<file path="config.mk">
export PLATFORM = ihp-sg13g2
export DESIGN_NAME = lab1_imul_prod_accum
export DESIGN_NICKNAME = d
export VERILOG_FILES = /design/src/rtl/lab1_imul_accum_pkg.sv /design/src/rtl/lab1_imul_prod_accum_dpath.sv /design/src/rtl/lab1_imul_prod_accum.sv
export SDC_FILE = /design/constraint.sdc
export NUM_CORES = 1
export LEC_CHECK = 0
export ABC_CLOCK_PERIOD_IN_PS = 4450
export BUFFER_PORTS_ARGS = -buffer_cell sg13g2_buf_4
export CORE_ASPECT_RATIO = 1.2
export CORE_MARGIN = 20
export CORE_UTILIZATION = 30
export DETAILED_ROUTE_END_ITERATION = 16
export GPL_TIMING_DRIVEN = 0
export RECOVER_POWER = 50
export SLEW_MARGIN = 0
export SYNTH_ARGS = -nofsm -noshare
export SYNTH_HDL_FRONTEND = slang
export SYNTH_SLANG_ARGS = --single-unit
</file>
<file path="constraint.sdc">
create_clock -name clk -period 4.45 [get_ports clk]
set_clock_uncertainty 0.1 [all_clocks]
set_input_delay 0.2225 -clock clk [delete_from_list [all_inputs] [get_ports clk]]
set_output_delay 0.2225 -clock clk [all_outputs]
set_load 0.02 [all_outputs]
</file>
<file path="src/rtl/lab1_imul_accum_pkg.sv">
// Shared types and default sizes for the multiplier product accumulator.
package lab1_imul_accum_pkg;

  localparam int unsigned W_DEF     = 32;
  localparam int unsigned NPROD_DEF = 4;

  typedef enum logic [0:0] {
    ACC  = 1'b0,
    DONE = 1'b1
  } state_e;

endpackage

</file>
<file path="src/rtl/lab1_imul_prod_accum_dpath.sv">
// Accumulator datapath: acc register, adder, first-product mux and group counter.
module lab1_imul_prod_accum_dpath
  import lab1_imul_accum_pkg::*;
#(
  parameter int unsigned NPROD = NPROD_DEF,
  parameter int unsigned W     = W_DEF,
  localparam int unsigned CW   = $clog2(NPROD + 1)
) (
  input  logic          clk,
  input  logic          reset,
  input  logic          in_xfer,
  input  logic [W-1:0]  in_msg,
  output logic [W-1:0]  acc,
  output logic [CW-1:0] cnt,
  output logic          last_prod
);

  logic [W-1:0]  acc_q, acc_d;
  logic [CW-1:0] cnt_q, cnt_d;

  assign last_prod = (cnt_q == CW'(NPROD - 1));
  assign acc       = acc_q;
  assign cnt       = cnt_q;

  // in_msg only reaches acc through the transfer branch, so idle X cannot leak in
  always_comb begin
    acc_d = acc_q;
    cnt_d = cnt_q;
    if (in_xfer) begin
      acc_d = (cnt_q == '0) ? in_msg : acc_q + in_msg;
      cnt_d = last_prod ? '0 : cnt_q + CW'(1);
    end
  end

  always_ff @(posedge clk or negedge reset) begin
    if (!reset) begin
      acc_q <= '0;
      cnt_q <= '0;
    end else begin
      acc_q <= acc_d;
      cnt_q <= cnt_d;
    end
  end

endmodule

</file>
<file path="src/rtl/lab1_imul_prod_accum.sv">
// Sums every NPROD consecutive multiplier products (mod 2^W) and emits one sum per group.
module lab1_imul_prod_accum
  import lab1_imul_accum_pkg::*;
#(
  parameter int unsigned NPROD = NPROD_DEF,
  parameter int unsigned W     = W_DEF
) (
  input  logic                         clk,
  input  logic                         reset,
  input  logic                         in_val,
  output logic                         in_rdy,
  input  logic [W-1:0]                 in_msg,
  output logic                         out_val,
  input  logic                         out_rdy,
  output logic [W-1:0]                 out_msg,
  output logic [$clog2(NPROD+1)-1:0]   cnt
);

  state_e state_q, state_d;
  logic   started_q, started_d;
  logic   in_xfer, out_xfer, last_prod;
  logic [W-1:0] acc;

  lab1_imul_prod_accum_dpath #(
    .NPROD (NPROD),
    .W     (W)
  ) u_dpath (
    .clk       (clk),
    .reset     (reset),
    .in_xfer   (in_xfer),
    .in_msg    (in_msg),
    .acc       (acc),
    .cnt       (cnt),
    .last_prod (last_prod)
  );

  // started_q keeps in_rdy low while reset is held and until the first edge after release
  always_comb begin
    state_d   = state_q;
    started_d = 1'b1;
    in_rdy    = (state_q == ACC) && started_q;
    out_val   = (state_q == DONE);
    out_msg   = acc;
    in_xfer   = in_val && in_rdy;
    out_xfer  = out_val && out_rdy;
    unique case (state_q)
      ACC:  if (in_xfer && last_prod) state_d = DONE;
      DONE: if (out_xfer)             state_d = ACC;
      default:                        state_d = ACC;
    endcase
  end

  always_ff @(posedge clk or negedge reset) begin
    if (!reset) begin
      state_q   <= ACC;
      started_q <= 1'b0;
    end else begin
      state_q   <= state_d;
      started_q <= started_d;
    end
  end

endmodule
</file>
==> results of run 1 <==
## sequential cells by signal, summed over array words and instances, names as in the netlist
signal	count
u_dpath.acc	32
out_val	1
u_dpath.cnt	3
started_q	1
## cell usage in the layout, fill, tap and decap left out, types with 24 or more instances in the layout
master    instances
nor3_1           42
o21ai_1          60
nor2_1           52
buf_4            24
a221oi_1         28
buf_1           111
a21oi_1          53
inv_1            43
nand2_1          48
dfrbpq_1         37
## path summary, 6_finish.rpt
check	from	cells after the start	end	slack [ps]
min in group asynchronous	reset	2	u_dpath.acc[6]$_DFFE_PN0P_	500
hold reg to reg	out_val$_DFF_PN0_	2	out_val$_DFF_PN0_	210
setup / recovery	u_dpath.acc[0]$_DFFE_PN0P_	16	u_dpath.acc[30]$_DFFE_PN0P_	1300
setup reg to reg	u_dpath.acc[0]$_DFFE_PN0P_	16	u_dpath.acc[30]$_DFFE_PN0P_	1300
hold / removal	in_msg[9]	2	u_dpath.acc[9]$_DFFE_PN0P_	130
max in group asynchronous	reset	4	u_dpath.acc[29]$_DFFE_PN0P_	3100
## area by class of cell
cell class              instances  area, um^2  share of cell area
clock buffers                   9       212.3             0.02748
multi-input cells             433        4262              0.5518
repair buffers                 89       820.1              0.1062
tie cells                       1       7.258           0.0009396
inverters                      40       217.7             0.02819
clock inverters                 3       16.33            0.002114
plain buffers                  50       375.6             0.04863
flip-flops and latches         37        1813              0.2347
## metal layers
metal	part of all wire	up-vias	GRT usage
Metal1	-	2217	-
Metal2	0.51	2026	0.1906
Metal3	0.42	226	0.1060
Metal4	0.071	2	0.005638
Metal5	0.000051	-	0
## kinds of logic after synthesis
group | after synthesis
AOI/OAI and AO/OA | 168
xor gates and xnor gates | 5
buffers and inverters | 90
DFF | 37
muxes | 12
other | 1
and+or+nand+nor | 248
## power groups by stage
stage	registers [mW]	clock network, mW	logic (mW)
detailed placement	0.780	0	1.40
floorplan	0.835	0	0.844
global route	0.784	0.272	1.46
finish	0.768	0.254	1.32
CTS	0.777	0.259	1.41
global placement	0.774	0	1.32
==> metrics.txt, run 1 <==
outcome=completed; core area=~0.022 mm^2; CP peak stage delay=350 ps; remaining antenna violation count=0; Top delay family on crit path=compound AO/OA/AOI/OAI gates; post-synth top area share=0.2716; setup ws final=1302 ps; most common library cells after synthesis=60 x o21ai_1, 53 x a21oi_1, 52 x nor2_1; CTS clk-pin slew, worst paths=around 30 ps; leakage=885.2 nW; WL Metal2=about 10000 um; Post-CTS Hold Fix Bufs=0; n_diodes=0; Starting Density=0.3095; worst-path fanout max=8; io pins=73; top post-synthesis cells by area=dfrbpq_1 27%, o21ai_1 8.2%, a21oi_1 7.2%; maximum VDD drop=0.003438 V; number of distinct library cells after synthesis=30; Cells after Synth=between 500 and 600; post-route minimum period=3148 ps; Post-Syn Area=0.006675 mm^2; worst skew pair latency=180 ps; routability congestion estimate from global placement=0.5076; Tap Cells=0; Die X=roughly 180 um; vias in the first global route=4061; register area share after synthesis=0.2716; Reg power frac=0.327; cell area after placement=0.007757 mm^2; Residual DRC=0; global-route wire length before repair=29280 um; buffer and inverter count on the worst path=2; CTS tree=built; multiplexer share of the synthesized area=0.03262; Final Non-Filler Cells=662; synthesized net count=~600; Resized Gates After CTS=0; Via density=roughly 6.8; max-slew violations=0; detailed-route wire length per cell=about 30 um; max frequency=roughly 0.32 GHz; critical path cell sequence=a21o_1, a221oi_1, o21ai_1, a21o_1, a221oi_1, a22oi_1, buf_4, a221oi_1, buf_2, nor3_1, nor4_2, a22oi_1, nor4_2, nand4_1, a21oi_1, a221oi_1; placed insts=650; quantity of I/O buffers inserted on ports=60; smallest hold slack=129.8 ps; Max Cap Violations=0; crit path DAT=3090 ps; RSZ-0062 raised after global routing=no; fraction of layout cells with a size suffix above 1=0.05891; Setup Buffers After CTS=0; Rel. slew slack=0.8554; Post-Place Setup Slack=~1300 ps; register bit count reported by yosys=37; Congestion Overflow GR=0; Row Count=42; synthesized area per cell=11.90 um^2; H-tree depth=3; cell with the most instances after synthesis=o21ai_1; post-synthesis simple-gate area fraction=0.3322; Tcrit/Tclk final=0.7075; pin count of the biggest net entering global routing=9; Final Cell Area=approximately 0.0077 mm^2; switching share of total power=0.4382; Critical Path Slowest Stage Cell=nor4_2; CP Data Required Time=4400 ps; First-pass DRT Iterations=4; Combinational Power Share=0.564; Compound-Gate Fraction of Synth Area=0.2628; Setup crit start kind=flop; die height=about 200 um; cts bufs inserted=9; Root Driver=buf_8; Slew @ Worst Pin=roughly 360 ps; P_int=1.317 mW; Iter 0 DRT Violations=between 200 and 300; Die ar.=~0.036 mm^2; Clock Tree Buf Depth=2; area leader, netlist=dfrbpq_1; Setup CP Type=flop to flop; CP Capture Type=flop; final layout net count=697; switching pwr=between 1 and 1.5 mW; final core occ=0.3582; power per cell area=303.6 mW/mm^2; Design Power=about 2.3 mW; Metal4 wire len=1404 um; initial antenna violation count=0; HP Class=primary input to flop; Total Wirelength=19640 um; CTS Sinks=37; predominant post-synthesis flop cell=dfrbpq_1; synth warn=1; post-synthesis xor/xnor area fraction=0.01087; largest family of logic cells by synthesized area=simple AND/OR/NAND/NOR gates; post-DP HPWL=roughly 15000 um; Final setup viols=0; final setup TNS=0 ps; Total GRT Usage=0.07299; fillers=1476; pins over their fanout limit=0; DR vias=4471; power share of the clock group=0.108; most frequent CP cell=a221oi_1; P&R area growth vs syn=15.71%; length of routed Metal3 wiring=8175 um; count of final hold-check violations=0
Note: power is estimated with default switching activity, not from simulation.
==> run 2: changes to the inputs <==
- ABC_CLOCK_PERIOD_IN_PS: 4450 -> 2750
- clock period: 4.45 -> 2.75 ns (I/O delays scaled with it)
==> run 2 against run 1 <==
Compared with the run above: the run now ends with negative setup slack unresolved; routed wire length rose by 3.4%; hold slack got worse by 86 ps; final cell count rose by 4.4%; core utilization rose by 1.5 points; non-clock buffer count rose by 29; power rose by 69%; maximum frequency rose by 14%; worst setup slack got worse by 1300 ps; register-to-register slack got worse by 1300 ps; critical path type unchanged; largest power group unchanged.
==> metrics.txt, run 2 (synthesized netlist as in run 1, its figures left out) <==
n_diodes=0; post-route minimum period=around 2800 ps; First-pass DRT Iterations=5; max frequency=0.3621 GHz; max-slew violations=0; Residual DRC=0; hold depth=2; R2R depth=18; P&R area growth vs syn=20.49%; commonest non-fill, non-tap cell in the layout=buf_1; Starting Density=0.3095; worst r2r src=u_dpath.acc[0]$_DFFE_PN0P_; WL Metal2=a little over 10000 um; CP peak stage delay=roughly 200 ps; worst flop-to-flop path endpoint=u_dpath.acc[31]$_DFFE_PN0P_; final setup TNS=-11.88 ps; length of routed Metal3 wiring=roughly 8000 um; Total Wirelength=just over 20000 um; Slew @ Worst Pin=approximately 300 ps; CTS clk-pin slew, worst paths=~30 ps; Total GRT Usage=0.07510; Metal4 wire len=1705 um; Setup CP Type=flop to flop; Die X=176.2 um; RSZ-0062 raised after global routing=yes; DR vias=4591; worst-path fanout max=7; remaining antenna violation count=0; Max Cap Violations=0; setup ws final=-11.88 ps; fillers=1456; Critical Path Slowest Stage Cell=dfrbpq_2; Rel. slew slack=0.8810; detailed-route wire length per cell=29.39 um; Worst Hold Path EP=u_dpath.acc[9]$_DFFE_PN0P_; Congestion Overflow GR=0; Setup crit start kind=flop; cts bufs inserted=9; min-delay src=in_msg[9]; most frequent cells in the layout=133 x buf_1, 60 x o21ai_1, 52 x a21oi_1; core area=0.02157 mm^2; final layout net count=~730; CTS tree=built; Root Driver=buf_8; Die ar.=0.03583 mm^2; Setup crit start=u_dpath.acc[0]$_DFFE_PN0P_; post-DP HPWL=15430 um; Storage cell area=around 0.0018 mm^2; CTS Sinks=37; Clock Tree Buf Depth=2; initial antenna violation count=0; maximum VDD drop=0.005559 V; io pins=73; global-route wire length before repair=just over 30000 um; fraction of layout cells with a size suffix above 1=0.08249; pin count of the biggest net entering global routing=9; critical path cell sequence=a21o_1, a221oi_1, o21ai_1, a21o_1, a221oi_1, a22oi_1, buf_4, a221oi_1, buf_2, nor3_2, nor4_2, buf_2, a22oi_1, nor4_2, buf_8, nor2_2, or4_1, and4_1; vias in the first global route=4202; quantity of I/O buffers inserted on ports=60; max reg flops=32; H-tree depth=3; CP Capture Type=flop; Multi-input gate area=~0.0043 mm^2; CP Data Required Time=2710 ps; die height=around 200 um; Via density=6.644; Row Count=between 40 and 50; Iter 0 DRT Violations=317; Post-Place Setup Slack=-354.6 ps; pins over their fanout limit=0; Post-CTS Hold Fix Bufs=0; worst skew pair latency=170 ps; crit path DAT=2720 ps; leakage=870.5 nW; Tap Cells=0; count of final hold-check violations=0; violated checks=negative setup slack; HP Class=primary input to flop; Tcrit/Tclk final=1.004; Final setup viols=1; routability congestion estimate from global placement=0.5076; final core occ=0.3730; most frequent CP cell=a221oi_1; outcome=finished with violations; power per cell area=493.9 mW/mm^2; r2r setup slk=-10 ps
[run 2: cell count changes in the layout (fill, tap and decap cells not counted), moves of 2 or more]
cell      change
dfrbpq_2      +2
nor2_1        -3
dfrbpq_1      -2
nor4_1        -2
buf_2         +2
nor3_2        +2
buf_4         +4
buf_1        +22
nor2_2        +3
nor4_2        +2
nor3_1        -2
[run 2: layout make-up]
class                      count  share of cell area
multi-input combinational    433              0.5369
tie                            1           0.0009023
clock inverter                 3            0.002030
buffer                        50             0.04670
clock buffer                   9             0.02639
sequential                    37              0.2258
inverter                      40             0.02707
timing repair buffer         118              0.1342
[run 2: repair_timing]
| action | 4_1_cts | 5_1_grt |
|---|---|---|
| gates resized for setup | 5 | 9 |
| pin swaps | 12 | 13 |
| endpoints found under the setup margin | 3 | 5 |
| setup buffers | 30 | 3 |
[run 2: how the worst max path moves through the flow]
| stage | endpoint | slack [ps] | cells after the start |
|---|---|---|---|
| global placement | u_dpath.acc[31]$_DFFE_PN0P_ | -270 | 16 |
| CTS | u_dpath.acc[31]$_DFFE_PN0P_ | 0.7 | 20 |
| floorplan | u_dpath.acc[31]$_DFFE_PN0P_ | 110 | 16 |
| detailed placement | u_dpath.acc[31]$_DFFE_PN0P_ | -350 | 16 |
| global route | u_dpath.acc[31]$_DFFE_PN0P_ | -150 | 18 |
| finish | u_dpath.acc[31]$_DFFE_PN0P_ | -10 | 18 |
[run 2: stage by stage]
stage / instance area (um^2) / power, mW / std cells / hold WS (ps)
floorplan: 6675 / 2.717 / 561 / 122.1
global placement: 7546 / 3.387 / 621 / 200.3
detailed placement: 7757 / 3.534 / 650 / 214.1
CTS: 8241 / 4.086 / 692 / 31.16
global route: 8043 / 4.257 / 691 / 33.26
finish: 8043 / 3.972 / 691 / 43.86
[run 2: where the power goes]
| part | internal, mW | switching, mW |
|---|---|---|
| clock | 0.244 | 0.164 |
| sequential | 1.09 | 0.153 |
| combinational | 0.917 | 1.41 |
| total | 2.25 | 1.73 |
[run 2: critical path: cells and delay by family, from the launching register on]
family | cells | cell delay (ps)
AND/OR/NAND/NOR | 6 | 680
flip-flops | 1 | 200
AO/OA/AOI/OAI | 8 | 1170
buffers and inverters | 4 | 490
[run 2: metal layers]
layer | vias up | global-route usage | share of wire
Metal1 | 2274 | - | -
Metal2 | 2053 | 0.1972 | 0.51
Metal3 | 252 | 0.1073 | 0.40
Metal4 | 12 | 0.007017 | 0.084
Metal5 | - | 0 | 0.0051
